### config.mk
export PLATFORM = ihp-sg13g2
export DESIGN_NAME = traffic_phase_seq
export DESIGN_NICKNAME = d
export VERILOG_FILES = /design/src/rtl/traffic_pkg.sv /design/src/rtl/ms_timebase.sv /design/src/rtl/traffic_phase_seq.sv
export SDC_FILE = /design/constraint.sdc
export NUM_CORES = 1
export LEC_CHECK = 0
export ABC_AREA = 1
export ABC_CLOCK_PERIOD_IN_PS = 5500
export BUFFER_PORTS_ARGS = -buffer_cell sg13g2_buf_2
export CAP_MARGIN = 20
export CORE_UTILIZATION = 65
export DETAILED_ROUTE_END_ITERATION = 6
export PLACE_DENSITY = 0.84
export RECOVER_POWER = 25
export SLEW_MARGIN = 30
export SYNTH_ARGS = -nofsm -noshare
export SYNTH_HDL_FRONTEND = slang
export SYNTH_SLANG_ARGS = --single-unit
### constraint.sdc
create_clock -name clk -period 5.5 [get_ports clk]
set_input_delay 0.55 -clock clk [delete_from_list [all_inputs] [get_ports clk]]
set_output_delay 0.55 -clock clk [all_outputs]
set_load 0.02 [all_outputs]
### src/rtl/traffic_pkg.sv
// Shared types, lamp encodings and helpers for the two-road phase sequencer.
package traffic_pkg;

    // Phase codes; these values appear on the phase output port.
    typedef enum logic [2:0] {
        EW_GREEN  = 3'd0,
        EW_YELLOW = 3'd1,
        RED_1     = 3'd2,
        NS_GREEN  = 3'd3,
        NS_YELLOW = 3'd4,
        RED_2     = 3'd5,
        FLASH     = 3'd6
    } phase_e;

    // Lamp vectors are {red, yellow, green}.
    localparam logic [2:0] LT_RED = 3'b100;
    localparam logic [2:0] LT_YEL = 3'b010;
    localparam logic [2:0] LT_GRN = 3'b001;
    localparam logic [2:0] LT_OFF = 3'b000;

    // Successor in the normal rotation; anything unexpected recovers to RED_2.
    function automatic phase_e next_phase(input phase_e p);
        phase_e n;
        case (p)
            RED_2:     n = EW_GREEN;
            EW_GREEN:  n = EW_YELLOW;
            EW_YELLOW: n = RED_1;
            RED_1:     n = NS_GREEN;
            NS_GREEN:  n = NS_YELLOW;
            NS_YELLOW: n = RED_2;
            default:   n = RED_2;
        endcase
        return n;
    endfunction

    // Double-dabble: 8-bit binary to three BCD digits {hundreds, tens, units}.
    function automatic logic [11:0] bin8_to_bcd(input logic [7:0] bin);
        logic [19:0] sh;
        sh = {12'd0, bin};
        for (int i = 0; i < 8; i++) begin
            if (sh[11:8]  >= 4'd5) sh[11:8]  = sh[11:8]  + 4'd3;
            if (sh[15:12] >= 4'd5) sh[15:12] = sh[15:12] + 4'd3;
            if (sh[19:16] >= 4'd5) sh[19:16] = sh[19:16] + 4'd3;
            sh = sh << 1;
        end
        return sh[19:8];
    endfunction

endpackage

### src/rtl/ms_timebase.sv
// Restartable millisecond / second prescaler with a half-second toggle.
// Restart zeroes everything so a phase always starts on a clean boundary.
module ms_timebase
    import traffic_pkg::*;
#(
    parameter int CNT1MS   = 100000,
    parameter int MS_PER_S = 1000
) (
    input  logic clk,
    input  logic resetn,
    input  logic restart,
    output logic tick_ms,
    output logic tick_s,
    output logic toggle,
    output logic tick_half
);

    localparam int PRE_W = (CNT1MS > 1) ? $clog2(CNT1MS) : 1;
    localparam int MS_W  = (MS_PER_S > 1) ? $clog2(MS_PER_S) : 1;
    localparam logic [PRE_W-1:0] PRE_LAST = PRE_W'(CNT1MS - 1);
    localparam logic [MS_W-1:0]  MS_LAST  = MS_W'(MS_PER_S - 1);
    localparam logic [MS_W-1:0]  MS_HALF  = MS_W'((MS_PER_S > 1) ? (MS_PER_S / 2 - 1) : 0);

    logic [PRE_W-1:0] r_pre;
    logic [MS_W-1:0]  r_ms;
    logic             r_toggle;
    logic             w_tick_ms;

    assign w_tick_ms = (r_pre == PRE_LAST);
    assign tick_ms   = w_tick_ms;
    assign tick_s    = w_tick_ms && (r_ms == MS_LAST);
    // The toggle flips at the middle and at the end of every second.
    assign tick_half = w_tick_ms && ((r_ms == MS_HALF) || (r_ms == MS_LAST));
    assign toggle    = r_toggle;

    // Prescaler, ms counter and toggle; restart puts the toggle back to "on".
    always_ff @(posedge clk) begin
        if (!resetn || restart) begin
            r_pre    <= '0;
            r_ms     <= '0;
            r_toggle <= 1'b1;
        end else begin
            if (w_tick_ms) begin
                r_pre <= '0;
                r_ms  <= (r_ms == MS_LAST) ? '0 : r_ms + 1'b1;
            end else begin
                r_pre <= r_pre + 1'b1;
            end
            if (tick_half) begin
                r_toggle <= ~r_toggle;
            end
        end
    end

endmodule

### src/rtl/traffic_phase_seq.sv
// Two-road traffic phase sequencer: timed greens/yellows, all-red clearance,
// pedestrian green shortening and a flashing-yellow mode. All outputs registered.
module traffic_phase_seq
    import traffic_pkg::*;
#(
    parameter int CNT1MS     = 100000,
    parameter int MS_PER_S   = 1000,
    parameter int EW_GREEN_S = 4,
    parameter int NS_GREEN_S = 4,
    parameter int YELLOW_S   = 2,
    parameter int ALL_RED_MS = 500,
    parameter int PED_CUT_S  = 1
) (
    input  logic        clk,
    input  logic        resetn,
    input  logic        ped_req,
    input  logic        flash_mode,
    output logic [2:0]  ew_light,
    output logic [2:0]  ns_light,
    output logic [2:0]  phase,
    output logic        phase_start,
    output logic [7:0]  remain_s,
    output logic [11:0] remain_bcd,
    output logic        ped_ack
);

    localparam logic [7:0]  EW_G_D   = 8'(EW_GREEN_S);
    localparam logic [7:0]  NS_G_D   = 8'(NS_GREEN_S);
    localparam logic [7:0]  YEL_D    = 8'(YELLOW_S);
    localparam logic [7:0]  PED_CUT  = 8'(PED_CUT_S);
    localparam logic [15:0] RED_LAST = 16'(ALL_RED_MS - 1);

    // Seconds loaded on entry; untimed phases show zero.
    function automatic logic [7:0] entry_secs(input phase_e p);
        logic [7:0] d;
        case (p)
            EW_GREEN:             d = EW_G_D;
            NS_GREEN:             d = NS_G_D;
            EW_YELLOW, NS_YELLOW: d = YEL_D;
            default:              d = 8'd0;
        endcase
        return d;
    endfunction

    phase_e      r_state;
    phase_e      w_state_next;
    logic        w_state_change;

    logic [15:0] r_red_ms;
    logic [15:0] w_red_ms_next;
    logic        r_ped_latch;
    logic        w_ped_latch_next;
    logic        w_ped_any;
    logic        w_ped_ack_next;
    logic        w_restart;
    logic [7:0]  w_remain_next;
    logic [11:0] w_bcd_next;
    logic [2:0]  w_ew_next;
    logic [2:0]  w_ns_next;
    logic        w_flash_on_next;

    logic [2:0]  r_ew;
    logic [2:0]  r_ns;
    logic [2:0]  r_phase;
    logic        r_phase_start;
    logic [7:0]  r_remain;
    logic [11:0] r_bcd;
    logic        r_ped_ack;

    logic        w_tick_ms;
    logic        w_tick_s;
    logic        w_toggle;
    logic        w_tick_half;

    ms_timebase #(
        .CNT1MS   (CNT1MS),
        .MS_PER_S (MS_PER_S)
    ) u_timebase (
        .clk       (clk),
        .resetn    (resetn),
        .restart   (w_restart),
        .tick_ms   (w_tick_ms),
        .tick_s    (w_tick_s),
        .toggle    (w_toggle),
        .tick_half (w_tick_half)
    );

    assign w_state_change = (w_state_next != r_state);
    // A request pulse in the current cycle is served as if already latched.
    assign w_ped_any      = r_ped_latch | ped_req;

    // State register.
    always_ff @(posedge clk) begin
        if (!resetn) begin
            r_state <= RED_2;
        end else begin
            r_state <= w_state_next;
        end
    end

    // Next state: flash request first, then phase expiry.
    always_comb begin
        w_state_next = r_state;
        if (flash_mode) begin
            w_state_next = FLASH;
        end else begin
            case (r_state)
                FLASH: w_state_next = RED_2;
                RED_1, RED_2: begin
                    if (w_tick_ms && (r_red_ms == RED_LAST)) begin
                        w_state_next = next_phase(r_state);
                    end
                end
                EW_GREEN, EW_YELLOW, NS_GREEN, NS_YELLOW: begin
                    if (w_tick_s && (r_remain == 8'd1)) begin
                        w_state_next = next_phase(r_state);
                    end
                end
                default: w_state_next = RED_2;
            endcase
        end
    end

    // Countdown, all-red counter, pedestrian latch/cut and timebase restart.
    always_comb begin
        w_remain_next    = r_remain;
        w_red_ms_next    = r_red_ms;
        w_ped_latch_next = w_ped_any;
        w_ped_ack_next   = 1'b0;
        w_restart        = w_state_change;
        if (w_state_change) begin
            // Expiry or flash wins over a pending cut; the latch carries over.
            w_remain_next = entry_secs(w_state_next);
            w_red_ms_next = 16'd0;
            if (w_state_next == FLASH) begin
                w_ped_latch_next = 1'b0;
            end
        end else begin
            case (r_state)
                FLASH: w_ped_latch_next = 1'b0;
                RED_1, RED_2: begin
                    if (w_tick_ms) begin
                        w_red_ms_next = r_red_ms + 16'd1;
                    end
                end
                EW_YELLOW, NS_YELLOW: begin
                    if (w_tick_s) begin
                        w_remain_next = r_remain - 8'd1;
                    end
                end
                EW_GREEN, NS_GREEN: begin
                    if (w_tick_s) begin
                        w_remain_next = r_remain - 8'd1;
                    end
                    if (w_ped_any) begin
                        w_ped_ack_next   = 1'b1;
                        w_ped_latch_next = 1'b0;
                        if (r_remain > PED_CUT) begin
                            w_remain_next = PED_CUT;
                            w_restart     = 1'b1;
                        end
                    end
                end
                default: ;
            endcase
        end
    end

    // Flash lamps follow the timebase toggle as it will be after this edge.
    assign w_flash_on_next = w_restart ? 1'b1 : (w_tick_half ? ~w_toggle : w_toggle);
    assign w_bcd_next      = bin8_to_bcd(w_remain_next);

    // Lamp decode for the upcoming phase.
    always_comb begin
        w_ew_next = LT_RED;
        w_ns_next = LT_RED;
        case (w_state_next)
            EW_GREEN:  w_ew_next = LT_GRN;
            EW_YELLOW: w_ew_next = LT_YEL;
            NS_GREEN:  w_ns_next = LT_GRN;
            NS_YELLOW: w_ns_next = LT_YEL;
            FLASH: begin
                w_ew_next = w_flash_on_next ? LT_YEL : LT_OFF;
                w_ns_next = w_flash_on_next ? LT_YEL : LT_OFF;
            end
            default: ;
        endcase
    end

    // Internal counters and pedestrian latch.
    always_ff @(posedge clk) begin
        if (!resetn) begin
            r_red_ms    <= 16'd0;
            r_ped_latch <= 1'b0;
        end else begin
            r_red_ms    <= w_red_ms_next;
            r_ped_latch <= w_ped_latch_next;
        end
    end

    // Output registers; phase_start is held high through reset so the
    // first cycle after release marks the start of RED_2.
    always_ff @(posedge clk) begin
        if (!resetn) begin
            r_ew          <= LT_RED;
            r_ns          <= LT_RED;
            r_phase       <= RED_2;
            r_phase_start <= 1'b1;
            r_remain      <= 8'd0;
            r_bcd         <= 12'd0;
            r_ped_ack     <= 1'b0;
        end else begin
            r_ew          <= w_ew_next;
            r_ns          <= w_ns_next;
            r_phase       <= w_state_next;
            r_phase_start <= w_state_change;
            r_remain      <= w_remain_next;
            r_bcd         <= w_bcd_next;
            r_ped_ack     <= w_ped_ack_next;
        end
    end

    assign ew_light    = r_ew;
    assign ns_light    = r_ns;
    assign phase       = r_phase;
    assign phase_start = r_phase_start;
    assign remain_s    = r_remain;
    assign remain_bcd  = r_bcd;
    assign ped_ack     = r_ped_ack;

endmodule
[Word level (Yosys, flattened, before mapping)]
Index checks and enable logic that the tools add are counted.
Cells by class
  eq/ne operators: 16
  magnitude comparators: 19
  reduce and logical (&&, ||, !) cells: 20
  add/subtract/negate cells: 22
  bitwise logic cells: 4
  muxes and demuxes: 43
Operators by type and width (count)
  4-bit by 3-bit greater-or-equal comparator with 1-bit output (second input constant): 15
  4-bit by 2-bit adder with 4-bit output (second input constant): 11
  4-bit two-way mux: 11
  8-bit two-way mux: 4
  3-bit two-way mux: 10
  3-bit one-hot mux with 3 select lines: 2
  17-bit by 1-bit adder with 17-bit output (second input constant): 1
  17-bit == test (second input constant): 1
  16-bit by 1-bit adder with 16-bit output (second input constant): 1
  16-bit by 9-bit == test with 1-bit output (second input constant): 1
  8-bit one-hot mux with 2 select lines: 1
  3-bit == test (second input constant): 5
  3-bit one-hot mux with 5 select lines: 1
  2-bit OR reduction: 7
  3-bit by 2-bit adder with 3-bit output (second input constant): 4
  3-bit one-hot mux with 2 select lines: 2
  10-bit by 1-bit adder with 10-bit output (second input constant): 1
  10-bit == test (second input constant): 1
  10-bit by 9-bit == test with 1-bit output (second input constant): 1
  1-bit two-way mux: 10
  10-bit two-way mux: 1
  3-bit by 2-bit == test with 1-bit output (second input constant): 3
  8-bit by 1-bit == test with 1-bit output (second input constant): 1
  8-bit by 1-bit > comparator with 1-bit output (second input constant): 1
  other kinds (17): 28
Storage, ports and cells
  bits in registers: 76
  output and inout bits: 31
  word-level logic and storage cells: 136
  input port bits: 4

[Logic depth before layout (Yosys ltp)]
Gate-level depths: netlist of the first run.
  word-level depth: 24
  mapped depth: 37
  mapped depth without buffers: 37

[Cells and area by module]
Synthesis of the first run repeated with hierarchy kept, for this count alone.
Unflattened totals
  cells, all modules: 543
  area, all modules: 7448.0 um2
Modules (own cells, without submodules)
  traffic_phase_seq: area an instance 4884.3 um2, instances 1, cells each 369, sequential area each 2204.5 um2
  ms_timebase: area an instance 2563.7 um2, instances 1, cells each 174, sequential area each 1371.7 um2

[Least setup slack after synthesis of the first run]
Ideal clock, no wire load.
  path kind: register to register
  start point: reg r_remain[5], in the netlist remain_s[5]
  end point: reg r_bcd[6], in the netlist remain_bcd[6]
  library setup time: 0.126 ns
  clock period less this slack: 2.655 ns
  buffers on the path: 0
  path slack: 2.845 ns
  stages on the path, launching flop included: 34
  data required time: 5.374 ns
  arrival: 2.529 ns
  cell sequence: dfrbpq_1 -> nor2_2 -> nand2_1 -> nand2b_1 -> nor3_2 -> nand3_1 -> nand2_1 -> nand3_1 -> nand2_2 -> nand2_2 -> nor2_2 -> nand2_2 -> nor2b_2 -> inv_1 -> nor4_2 -> inv_1 -> nand2_2 -> nand2_2 -> nand2_2 -> nand2_2 -> nand2_2 -> nand3_1 -> nand2_1 -> nand2_2 -> nand2_1 -> nand2_2 -> nand2_2 -> inv_2 -> nand2_2 -> inv_2 -> o21ai_1 -> nand2_2 -> nand2b_2 -> a21oi_1
On the way
  longest elaborated chain between the ends: 21
  elaborated cells on any way between the ends: 53
  those cells by class: 12 x add/sub; 12 x order compare; 5 x eq/ne; 20 x mux; 4 x reduce/logical
Ends and longest elaborated chain
  from (decl): line traffic_phase_seq.sv:66  | logic [7:0] r_remain;
  from (signal assigned): line traffic_phase_seq.sv:217  | r_remain <= w_remain_next;
  parallel branches: the longest is 6 deep, another holds 8-bit by 1-bit subtractor with 8-bit output
  8-bit two-way mux (*): line traffic_phase_seq.sv:131  | if (w_state_change) begin
  1-bit by 3-bit greater-or-equal comparator with 1-bit output / 1-bit by 2-bit adder with 3-bit output (equally long branches): line traffic_pkg.sv:41  | if (sh[11:8] >= 4'd5) sh[11:8] = sh[11:8] + 4'd3;
  3-bit two-way mux: line traffic_pkg.sv:41
  4-bit by 2-bit adder with 4-bit output / 4-bit by 3-bit greater-or-equal comparator with 1-bit output (equally long branches): line traffic_pkg.sv:41
  4-bit two-way mux: line traffic_pkg.sv:41
  4-bit by 2-bit adder with 4-bit output (tied with other cells): line traffic_pkg.sv:41
  4-bit two-way mux (on tied branches): line traffic_pkg.sv:41, traffic_pkg.sv:42
  4-bit by 3-bit greater-or-equal comparator with 1-bit output (tied with other cells): line traffic_pkg.sv:41
  4-bit two-way mux (on tied branches): line traffic_pkg.sv:41, traffic_pkg.sv:42
  4-bit by 2-bit adder with 4-bit output (tied with other cells): line traffic_pkg.sv:41
  4-bit two-way mux (on tied branches): line traffic_pkg.sv:41, traffic_pkg.sv:42
  4-bit by 2-bit adder with 4-bit output (tied with other cells): line traffic_pkg.sv:41
  4-bit two-way mux (on tied branches): line traffic_pkg.sv:41, traffic_pkg.sv:42
  4-bit by 2-bit adder with 4-bit output / 4-bit by 3-bit greater-or-equal comparator with 1-bit output (equally long branches): line traffic_pkg.sv:42  | if (sh[15:12] >= 4'd5) sh[15:12] = sh[15:12] + 4'd3;
  4-bit two-way mux (*): line traffic_pkg.sv:42
  to (signal assigned): line traffic_phase_seq.sv:218  | r_bcd <= w_bcd_next;
  to (decl): line traffic_phase_seq.sv:67  | logic [11:0] r_bcd;
Mark *: on every way between the ends.
A chain may end at the register's enable or synchronous reset.

[Worst setup path in the final report of the first run]
  start point: reg u_timebase.r_pre[0]
  end point: reg r_bcd[6], in the netlist remain_bcd[6]
On the way
  longest elaborated chain between the ends: 22
  elaborated cells on any way between the ends: 54
  those cells by class: 11 x add/sub; 11 x order compare; 5 x eq/ne; 21 x mux; 6 x reduce/logical
Ends and longest elaborated chain
  from (decl): line ms_timebase.sv:24  | logic [PRE_W-1:0] r_pre;
  from (signal assigned): line ms_timebase.sv:47  | r_pre <= r_pre + 1'b1;
  17-bit == test (*): line ms_timebase.sv:29  | assign w_tick_ms = (r_pre == PRE_LAST);
  1-bit logical AND: line ms_timebase.sv:31  | assign tick_s = w_tick_ms && (r_ms == MS_LAST);
  1-bit logical AND: line traffic_phase_seq.sv:115  | if (w_tick_s && (r_remain == 8'd1)) begin
  3-bit two-way mux: line traffic_phase_seq.sv:115
  3-bit one-hot mux with 2 select lines: line traffic_phase_seq.sv:107  | case (r_state)
  3-bit two-way mux: line traffic_phase_seq.sv:104  | if (flash_mode) begin
  3-bit inequality test: line traffic_phase_seq.sv:88  | assign w_state_change = (w_state_next != r_state);
  8-bit two-way mux (*): line traffic_phase_seq.sv:131
  (+6 left out)
  4-bit by 3-bit greater-or-equal comparator with 1-bit output (tied with other cells): line traffic_pkg.sv:41
  4-bit two-way mux (on tied branches): line traffic_pkg.sv:41, traffic_pkg.sv:42
  4-bit by 2-bit adder with 4-bit output (tied with other cells): line traffic_pkg.sv:41
  4-bit two-way mux (on tied branches): line traffic_pkg.sv:41, traffic_pkg.sv:42
  4-bit by 2-bit adder with 4-bit output (tied with other cells): line traffic_pkg.sv:41
  4-bit two-way mux (on tied branches): line traffic_pkg.sv:41, traffic_pkg.sv:42
  4-bit by 2-bit adder with 4-bit output / 4-bit by 3-bit greater-or-equal comparator with 1-bit output (equally long branches): line traffic_pkg.sv:42
  4-bit two-way mux (*): line traffic_pkg.sv:42
Mark *: on every way between the ends. The rest lies on a longest branch, timed or not.

==> results.md, run 1 <==
- The flow ran to the end, but the final reports show violations.
- The checks that failed: fanout limit.
- The element type at the critical path end is a flop.
- Sorting the synthesized cells by area gives the leading types as sg13g2_dfrbpq_1 46%, sg13g2_nor2_1 11%, sg13g2_nand2_1 8.0%.
- The count of final max-slew check failures is 0.
- The max-cap violation count is 0.
- For this design the ratio of total power to cell area is 127.4 mW/mm^2.
- The number of rows created at floorplan is 28.
- The cell with the largest stage delay on the worst path is sg13g2_nand3_1.
- The highest ir drop seen on vdd is 1738 uV.
- The clock period minus final worst setup slack is 3372 ps.
- The buffer cell driving the clock tree root is sg13g2_buf_4.
- The total length of routed wires is 14,150 microns.
- The floorplan step defined a die boundary enclosing 0.02093 sq mm.
- Detailed placement ended at an HPWL of 10,990 microns.
- In this run, CTS created clock tree buffers numbering 17.
- The tap cell instance count is 0.
- The signal arrival time at the worst endpoint is 3580 ps.
- In this design, the stage delay of the slowest critical-path cell is 300 ps.
- The net total in the final layout is 715.
- The number of gates given a new drive strength after cts is 0.
- The unique cell type count in the Yosys netlist is 34.
- The worst clock skew is 3.969 ps.
- After detailed routing, the average wire length per cell comes to 19.77 microns.
- The clock input transition at the sequential cells of the worst setup and hold paths is 30 ps.
- Of the cells placed in the final design, the portion with a size suffix greater than 1 is 9.078%.
- Counting every sink on the clock net gives 73.
- The sum of negative setup slack is 0 ps.
- The max-fanout violation count was 1.
- The initial antenna violation count is 0.
- Setup repair after global routing left no endpoint under its margin.
- The worst setup path is launched from a flop.
- Entering global routing, the biggest net connects 17 pins.
- The fraction of the cycle the final worst path needs is 61.31%.
- Measured along the y axis, the die boundary spans 144.7 microns.
- The DRC violation count after routing is 0.
- The buffers inserted during post-CTS setup optimization is 0.
- The via count of the first global-routing pass is 3,939.
- The core footprint is 0.01153 sq mm.
- sg13g2_dfrbpq_1 takes more of the synthesized area than any other cell.
- The number of hold buffers added after CTS was 0.
- For this run, the number of Yosys warnings is 1.
- The leakage power total is 196.1 nW.
- The maximum buffer depth of the clock tree is 2.
- The synthesized area divided by synthesized cell count is 13.21 sq um.
- After detailed placement, the total cell area comes to 0.008586 sq mm.
- Timing would allow up to 296.6 MHz.
- Synthesis produced 592 cells.
- The type of the worst setup path is reg -> reg.
- The number of setup violations in the final report is 0.
- The highest fanout seen on the critical path is 7.
- The via density per instance is 5.696.
- The number of iterations in the first detailed-routing pass is 5.
- The synthesized design devotes to its leading area cell type 45.74% of total area.
- After synthesis the cells add up to 0.007818 sq mm.
- The library cell appearing most often on the critical path is sg13g2_nand2_2.
- The congestion estimate from routability-driven global placement came to 0.4646.
- The total global routing track utilization is 9.576%.
- The later-pin clock latency in the skew report is 330 ps.
- The maximum level of the CTS H-tree is 4.
- The overall overflow remaining after global route is 0.
- The detail route stage leaves a number of antenna-violating nets equal to 0.
- The clock tree from TritonCTS is built.
- In this run the count of I/O pins placed on the die edge is 35.
- Compared with the post-synthesis result, the final layout area differs by 14.74%.
- The first global-routing pass estimated 23,830 microns of wire.
- The via total after detailed routing is 4,078.
- The antenna cell count is 0.
- The number of storage elements in the synthesis netlist is 73.
- The initial standard-cell utilization of the core is 67.79%.
- The relative max-transition margin is 86.89%.
- The initial detailed-routing violation count is 361.
- The floorplan step set the die width to 144.7 microns.
- The required time of the critical path is 5710 ps.
- Buffers placed on the I/O ports in this run total 32.
- The class of the tightest hold or removal check is reg -> reg.
- The sequential-to-total area share from yosys stat is 45.74%.
- The final hold violation count is 0.
- After routing the design area is 0.008970 sq mm.
- The measured slew at the worst slew-check pin is 328.7 ps.
path summary, 6_finish.rpt:
| check | from | end | slack [ps] | cells past startpoint |
|---|---|---|---|---|
| worst min-delay path | u_timebase.r_pre[0] | u_timebase.r_pre[0] | 310 | 1 |
| worst max-delay path | u_timebase.r_pre[0] | remain_bcd[6] | 2130 | 31 |
| worst max register to register | u_timebase.r_pre[0] | remain_bcd[6] | 2130 | 31 |
| worst min register to register | u_timebase.r_pre[0] | u_timebase.r_pre[0] | 310 | 1 |
sequential cells by signal, summed over array words and instances, names as in the netlist:
signal,count
u_timebase.r_pre,17
r_red_ms,16
u_timebase.r_ms,10
remain_bcd,9
remain_s,8
ew_light,3
ns_light,3
phase,3
ped_ack,1
phase_start,1
r_ped_latch,1
u_timebase.toggle,1
cell usage in the layout (no fill, tap or decap), drive strengths merged, types with 6 or more instances in the layout:
| cell type | n |
|---|---|
| nand2b | 8 |
| inv | 95 |
| nor3 | 52 |
| o21ai | 14 |
| nand4 | 10 |
| a21oi | 24 |
| nor4 | 6 |
| nor2 | 119 |
| buf | 56 |
| dfrbpq | 73 |
| nand3 | 44 |
| nor2b | 11 |
| nand2 | 108 |
| tiehi | 73 |
area by class of cell:
class                   count  area (sq um)
repair buffers             39         295.7
flip-flops and latches     73          3576
clock inverters             7         38.10
fillers                   538          2562
multi-input cells         417          3632
inverters                  88         491.7
tie cells                  75         544.3
clock buffers              17         391.9
synth_stat cells, drive strengths merged:
library cell and count:
and3 1, inv 88, tielo 1, xnor2 4
dfrbpq 73, a21oi 24, tiehi 1, nand2b 8
nand4 10, xor2 2, nor2 119, a21o 1
a221oi 4, nand2 108, nor3 52, buf 12
nor4 6, or2 1, and2 4, o21ai 14
nor2b 11, a22oi 2, nand3 44, nand3b 2
stage by stage:
step / hold slack (ps) / cells / total power [mW] / setup slack (ps) / utilization, %
final: 310.9 / 716 / 1.143 / 2128 / 77.78
after global routing: 331.6 / 716 / 1.179 / 1776 / 77.78
after CTS: 313.1 / 716 / 1.148 / 2182 / 78.18
after detailed placement: 304.5 / 692 / 0.7801 / 2219 / 74.45
after global placement: 281.7 / 692 / 0.7778 / 2431 / 74.45
after floorplan: 270.9 / 665 / 0.7657 / 2845 / -
cell families (layout without fill, tap and decap cells):
kind of cell,after synthesis,in the layout,synth area share (%)
buffers and inverters,100,151,7.612
and+or+nand+nor,366,366,39.75
xor gates and xnor gates,6,6,1.114
AOI/OAI and AO/OA,45,45,5.592
other,2,75,0.1857
DFF,73,73,45.74
metal layers:
layer   track usage [%]  wire length, microns
Metal2            26.88                  7815
Metal4           0.1309                   749
Metal5                0                    13
Metal3            13.07                  5574
critical path: cells and delay by family (launching register included):
family | cells | cell delay, ps
buf+inv | 4 | 300
compound gates | 2 | 200
flops | 1 | 220
simple gates | 25 | 2550
where the power goes:
group | switching (mW) | internal, mW
logic | 0.0367 | 0.0114
clock network | 0.147 | 0.223
registers | 0.00329 | 0.722
total | 0.187 | 0.956
Note: power is estimated with default switching activity, not from simulation.
==> run 2, diff against run 1 <==
- ABC_CLOCK_PERIOD_IN_PS: 5500 -> 3250
- CORE_UTILIZATION: 65 -> 60
- PLACE_DENSITY: 0.84 -> 0.78
- clock period: 5.5 -> 3.25 ns (I/O delays scaled with it)
==> run 2 against run 1 <==
  * The flow still finishes with violations (fanout limit)
  * First-iteration DRC count shrank 20%
  * Non-clock buffer count grew 38
  * Via count grew 2.4%
  * Sequential power grew 70%
  * Die area grew 6.3%
  * Routed wire length grew 1.1%
  * Critical path depth shrank 1
  * Register-to-register slack lost 1900 ps
  * Largest cell class unchanged
  * Largest power group unchanged
  * Highest routed layer is now Metal4
==> results.md, run 2 (same netlist as run 1, synthesis figures left out) <==
- The run finished, with violations left.
- The final reports fail on fanout limit.
- The post-placement cell count is 694 (+0.29%).
- The worst clock skew is 7.370 ps (+3.401 ps).
- The leakage power total was 226.5 nW (+16%).
- The largest registers in the layout are u_timebase.r_pre: 17 flops, r_red_ms: 16 flops, u_timebase.r_ms: 10 flops.
- The fraction of the cycle the final worst path needs is 94.24% (+33 points).
- The max-cap violation count came to 0 (unchanged).
- From synthesis to final layout, the design area changed by 19.87%.
- The width of the chip is 149.2 microns (+3.1%).
- The fraction of layout cells with a size suffix above 1 was 14.46% (+5.4 points).
- The number of ports placed on the die boundary is 35 (unchanged).
- The total global routing track utilization was 8.974% (-0.60 points).
- The number of rows created at floorplan is 29 (+3.6%).
- The overall overflow remaining after global route is 0 (unchanged).
- The initial antenna violation count is 0 (unchanged).
- The global-route track usage on Metal2 is 23.62% (-3.3 points).
- The final HPWL from detailed placement was 10,870 microns (-1.1%).
- The TritonCTS buffer count is 17 (unchanged).
- The maximum level of the CTS H-tree is 4 (unchanged).
- The core footprint is 0.01247 sq mm (+8.1%).
- The later-pin clock latency in the skew report came to 340 ps (about the same).
- The via total after detailed routing is 4,175 (+2.4%).
- The full die area came to 0.02225 sq mm (+6.3%).
- The element type at the critical path start is a flop.
- The antenna cell count was 0 (unchanged).
- The most common cell after layout, fill and taps aside is sg13g2_nor2_1.
- The cell area power density was 206.3 mW/mm^2 (+62%).
- The max-fanout violation count came to 1 (unchanged).
- The cell with the largest stage delay on the worst path is sg13g2_dfrbpq_1.
- The post-route cell area was 0.009371 sq mm (+4.5%).
- The count of final max-slew check failures was 0 (unchanged).
- The library cells used most frequently in the layout, excluding fill and tap cells, are 108 x sg13g2_nor2_1, 82 x sg13g2_inv_1, 78 x sg13g2_nand2_1, 73 x sg13g2_tiehi, 64 x sg13g2_buf_1.
- The longest individual stage delay on the worst path is 210 ps (-90 ps).
- The number of flip-flops under the largest register name is 17 (unchanged).
- The number of cells in the finished layout apart from fillers was 754 (+5.3%).
- The via density per instance is 5.537 (-2.8%).
- The Metal3 usage in global routing is 13.15% (+0.079 points).
- The measured slew at the worst slew-check pin was 253.6 ps (-75.05 ps).
- The number of iterations in the first detailed-routing pass is 4 (-1).
- The number of buffer cells added on primary ports is 32 (unchanged).
- The clock period minus final worst setup slack is 3063 ps (-309.1 ps).
- The filler cell count is 621 (+15%).
- The element type at the critical path end is a flop.
- The global-route wire length before repair is 23,190 microns (-2.7%).
- The area after detailed placement was 0.008600 sq mm (+0.17%).
- The chip height is 149.2 microns (+3.1%).
- The highest ir drop seen on vdd came to 2473 uV (+42%).
- The layer carrying the most global-route usage is Metal2.
- The buffer cell driving the clock tree root is sg13g2_buf_4.
- The maximum number of pins on one net before global-route repair came to 17 (unchanged).
- The final hold violation count was 0 (unchanged).
- The clock input transition at the sequential cells of the worst setup and hold paths was 30 ps (about the same).
- The final design utilization is 75.15% (-2.6 points).
- The number of antenna-violating nets in the routed design is 0 (unchanged).
- The via count of the first global-routing pass is 4,012 (+1.9%).
- The initial standard-cell utilization of the core is 62.69% (-5.1 points).
- The signal arrival time at the worst endpoint is 3270 ps (-310 ps).
- The relative max-transition margin is 89.88% (+3.0 points).
- The CTS sink count was 73 (unchanged).
- The DRC violation count after routing is 0 (unchanged).
- In this run the worst hold path is classified as in -> reg.
- The tap cell instance count came to 0 (unchanged).
- The critical path in this run is classified as reg -> reg.
- The net total in the final layout came to 753 (+5.3%).
- The routability congestion estimate from global placement was 0.4836 (+4.1%).
- The number of setup violations in the final report is 0 (unchanged).
- The required time of the critical path is 3460 ps (-2250 ps).
- The maximum buffer depth of the clock tree is 2 (unchanged).
- The total length of routed wires is 14,310 microns (+1.1%).
- The sum of negative setup slack is 0 ps (unchanged).
- The register with the highest flop count is u_timebase.r_pre.
- The highest fanout seen on the critical path came to 4 (-3).
- The global-route track usage on Metal4 is 0.3519% (+0.22 points).
- The clock tree from TritonCTS is built.
- The maximum achievable frequency is 326.5 MHz (+10%).
- The initial detailed-routing violation count is 289 (-20%).
- The post-detailed-route wirelength per cell is 18.97 microns (-4.0%).
==> run 2: through the flow <==
step / setup WS, ps / total power [mW] / hold WS (ps)
final: 187.3 / 1.933 / 175.3
after global routing: -116.3 / 1.994 / 169.9
after CTS: 58.48 / 1.939 / 161.6
after detailed placement: 2.802 / 1.320 / 310.6
after global placement: 229.5 / 1.317 / 281.0
after floorplan: 594.7 / 1.296 / 270.9
==> run 2: final cells by class <==
type	count	area [sq um]	area share (%)
Multi-Input combinational cell	417	3710	39.59
Clock inverter	7	38.10	0.4066
Clock buffer	17	391.9	4.182
Tie cell	75	544.3	5.808
Inverter	88	506.2	5.402
Timing Repair Buffer	77	582.4	6.215
Sequential cell	73	3598	38.39
==> run 2: repair_timing <==
action                                  4_1_cts  5_1_grt
setup buffers                                 2       35
hold buffers                                  0        0
pin swaps                                     0       27
endpoints found under the setup margin        2        8
resized for setup                             0       40
hold endpoints to repair                      0        0
==> run 2: routing by layer <==
metal | routed length (microns) | share of wire (%) | up-vias
Metal2 | 7742 | 54 | 1814
Metal5 | 0 | 0 | -
Metal3 | 5705 | 40 | 159
Metal4 | 857 | 6.0 | 0
Metal1 | - | - | 2202
==> run 2: path summary, 6_finish.rpt <==
kind              slack [ps]  cells past startpoint             endpoint           startpoint
setup / recovery         190                     30        remain_bcd[1]   u_timebase.r_ms[1]
hold / removal           180                      2          ew_light[2]           flash_mode
setup reg to reg         190                     30        remain_bcd[1]   u_timebase.r_ms[1]
hold reg to reg          330                      2  u_timebase.r_pre[5]  u_timebase.r_pre[5]
==> run 2: critical path, delay by kind of cell (launching register included) <==
kind                   cells  cell delay (ps)
AND/OR/NAND/NOR           25             2220
flip-flops                 1              210
buffers and inverters      3              310
AO/OA/AOI/OAI              1               80
XOR/XNOR                   1              100
==> run 2: where the power goes <==
| group | switching, mW | internal (mW) | total [mW] |
|---|---|---|---|
| Combinational | 0.0643 | 0.0220 | 0.0864 |
| Clock | 0.242 | 0.377 | 0.620 |
| Sequential | 0.00529 | 1.22 | 1.23 |
| Total | 0.312 | 1.62 | 1.93 |
==> run 3, diff against run 2 <==
- ABC_CLOCK_PERIOD_IN_PS: 3250 -> 2800
- CORE_UTILIZATION: 60 -> 54
- PLACE_DENSITY: 0.78 -> 0.74
- clock period: 3.25 -> 2.8 ns (I/O delays scaled with it)
==> run 3 against run 2 <==
  * The run ends with fanout limit, setup timing unresolved
  * Sequential power increased by 15%
  * Highest routed layer unchanged
  * Hold slack got worse by 31 ps
  * Die area increased by 8.5%
  * Power increased by 17%
  * Via count increased by 13%
  * Flip-flop and latch count unchanged
  * Cell area increased by 9.3%
  * Clock power increased by 18%
  * Sequential share of layout area decreased by 3.2 points
  * Maximum frequency decreased by 0.79%
==> results.md, run 3 (same netlist as run 1, synthesis figures left out) <==
- The run finished, with violations left.
- The checks that failed: fanout limit, setup timing.
- u_timebase.r_pre holds more flip-flops than any other register.
- The number of antenna-violating nets in the routed design is 0 (unchanged).
- The net total in the final layout is 857 (+14%).
- Tracing the worst setup path back leads to its startpoint at u_timebase.r_pre[6].
- The number of rows created at floorplan is 31 (+6.9%).
- The highest fanout seen on the critical path is 4 (unchanged).
- The signal arrival time at the worst endpoint is 3300 ps (+30 ps).
- The number of buffer and inverter instances along the worst setup path is 2 (-1).
- The type of the worst setup path is reg -> reg.
- The global-route wire length before repair is 25,790 microns (+11%).
- The fraction of layout cells with a size suffix above 1 is 16.32% (+1.9 points).
- The clock input transition at the sequential cells of the worst setup and hold paths is 30 ps (about the same).
- The longest individual stage delay on the worst path is 190 ps (-20 ps).
- The max-fanout violation count is 1 (unchanged).
- The Metal4 wire length is 1224 microns (+43%).
- The initial standard-cell utilization of the core is 55.60% (-7.1 points).
- The most common cell after layout, fill and taps aside is sg13g2_buf_1.
- The clock tree from TritonCTS is built.
- The worst clock skew came to 8.423 ps (+1.053 ps).
- Setup repair after global routing could not meet its margin everywhere.
- The worst setup path is captured at a flop.
- The setup slack of the critical path after layout is -287.1 ps (-474.4 ps).
- The cell with the largest stage delay on the worst path is sg13g2_dfrbpq_2.
- The width of the chip is 155.3 microns (+4.1%).
- In this run the critical register-to-register path is captured at remain_bcd[1].
- In the layout the commonest cells are 163 x sg13g2_buf_1, 102 x sg13g2_nor2_1, 81 x sg13g2_inv_1, 73 x sg13g2_tiehi, 69 x sg13g2_nand2_1.
- The cell area power density is 220.8 mW/mm^2 (+7.0%).
- The relative max-transition margin was 90.40% (+0.51 points).
- The overall overflow remaining after global route is 0 (unchanged).
- The number of flip-flops under the largest register name is 17 (unchanged).
- The total routed wire length on the Metal2 layer is 8902 microns (+15%).
- The maximum buffer depth of the clock tree came to 2 (unchanged).
- The antenna cell count came to 0 (unchanged).
- The number of cells in the finished layout apart from fillers came to 858 (+14%).
- The core footprint came to 0.01406 sq mm (+13%).
- The TritonCTS buffer count was 17 (unchanged).
- The worst hold path terminates at ew_light[2].
- The total global routing track utilization is 9.165% (+0.19 points).
- The via count of the first global-routing pass is 4,497 (+12%).
- The post-placement cell count was 735 (+5.9%).
- The worst setup path is launched from a flop.
- The library cell appearing most often on the critical path is sg13g2_nand2_2.
- The number of buffer cells added on primary ports was 32 (unchanged).
- The final hold violation count was 0 (unchanged).
- The later-pin clock latency in the skew report is 340 ps (about the same).
- The maximum achievable frequency is 323.9 MHz (-0.79%).
- The depth of the most critical reg-to-reg path was 32 (+6.7%).
- The max-cap violation count is 0 (unchanged).
- The largest registers in the layout are u_timebase.r_pre: 17 flops, r_red_ms: 16 flops, u_timebase.r_ms: 10 flops.
- The highest ir drop seen on vdd came to 3660 uV (+48%).
- The leakage power total is 290.2 nW (+28%).
- The number of iterations in the first detailed-routing pass is 5 (+1).
- The initial antenna violation count is 0 (unchanged).
- The final HPWL from detailed placement is 10,840 microns (-0.20%).
- The register-to-register setup slack is -290 ps (-470 ps).
- The number of ports placed on the die boundary is 35 (unchanged).
- The chip height is 155.3 microns (+4.1%).
- The count of final max-slew check failures is 0 (unchanged).
- The number of setup violations in the final report came to 8 (+8).
- The clock period minus final worst setup slack is 3087 ps (+24.41 ps).
- The fraction of the cycle the final worst path needs is 110.3% (+16 points).
- The maximum number of pins on one net before global-route repair is 17 (unchanged).
- The initial detailed-routing violation count is 365 (+26%).
- The buffer cell driving the clock tree root is sg13g2_buf_4.
- The via total after detailed routing is 4,707 (+13%).
- The routed wire length on Metal3 came to 6187 microns (+8.4%).
- The required time of the critical path was 3010 ps (-450 ps).
- The full die area is 0.02413 sq mm (+8.5%).
- The launch instance of the worst min-delay path is flash_mode.
- The tap cell instance count is 0 (unchanged).
- The class of the tightest hold or removal check is in -> reg.
- The number of cells traversed by the worst hold path is 2 (unchanged).
- The CTS sink count was 73 (unchanged).
- The via density per instance was 5.486 (-0.92%).
- The post-detailed-route wirelength per cell is 19.01 microns (+0.22%).
- The kind of cell with the highest combined delay along the critical path is simple AND/OR/NAND/NOR gates.
- The total length of routed wires is 16,310 microns (+14%).
- The overall power consumption came to 2.261 mW (+17%).
- From synthesis to final layout, the design area changed by 30.98%.
- The measured slew at the worst slew-check pin came to 240.8 ps (-12.81 ps).
- The worst slack after detailed placement is -187.8 ps (-190.6 ps).
- The maximum level of the CTS H-tree is 4 (unchanged).
- The routability congestion estimate from global placement is 0.4826 (-0.21%).
- The critical register-to-register path startpoint is u_timebase.r_pre[6].
- The DRC violation count after routing is 0 (unchanged).
==> run 3: layout make-up <==
| type | count | area, sq um |
|---|---|---|
| Clock inverter | 7 | 38.10 |
| Tie cell | 75 | 544.3 |
| Timing Repair Buffer | 181 | 1352 |
| Multi-Input combinational cell | 417 | 3801 |
| Fill cell | 662 | 3821 |
| Sequential cell | 73 | 3605 |
| Clock buffer | 17 | 391.9 |
| Inverter | 88 | 508.0 |
==> run 3: report_power, final <==
group          switching (mW)  internal (mW)  total [mW]
Clock                   0.293          0.438       0.731
Sequential            0.00387           1.42        1.42
Combinational          0.0787         0.0295       0.108
Total                   0.375           1.89        2.26
==> run 3: worst max-delay path by stage <==
stage                               end  cells past startpoint
after floorplan           remain_bcd[6]                     33
after global placement    remain_bcd[6]                     31
after detailed placement  remain_bcd[5]                     30
after CTS                 remain_bcd[6]                     34
after global routing      remain_bcd[1]                     30
final                     remain_bcd[1]                     32
==> run 3: layer usage <==
layer	track usage, %	up-vias	share of wire [%]
Metal1	-	2402	-
Metal3	13.12	234	38
Metal2	24.14	2071	55
Metal5	0	-	0
Metal4	0.7569	0	7.5
==> run 3: what timing repair did <==
item,in CTS,in global routing
gates resized for setup,35,34
cloned,0,0
pin swaps,33,50
setup buffers,82,36
hold buffers,0,0
setup endpoints to repair,8,24
==> run 3: through the flow <==
step                hold WS (ps)  area [sq um]  util, %  setup TNS [ps]
finish                     144.3         10240    72.83           -1805
global route               113.6         10240    72.83           -3233
CTS                        133.5         10030    71.32               0
detailed placement         316.1          8907    63.34          -840.9
global placement           304.5          8907    63.34          -79.57
floorplan                  270.9          8348        -               0
==> run 3: worst register-to-register path: cells and delay by family (launching register included) <==
| kind | cells | stage delay [ps] |
|---|---|---|
| XOR/XNOR | 1 | 110 |
| buffers and inverters | 2 | 150 |
| flip-flops | 1 | 190 |
| AND/OR/NAND/NOR | 29 | 2540 |
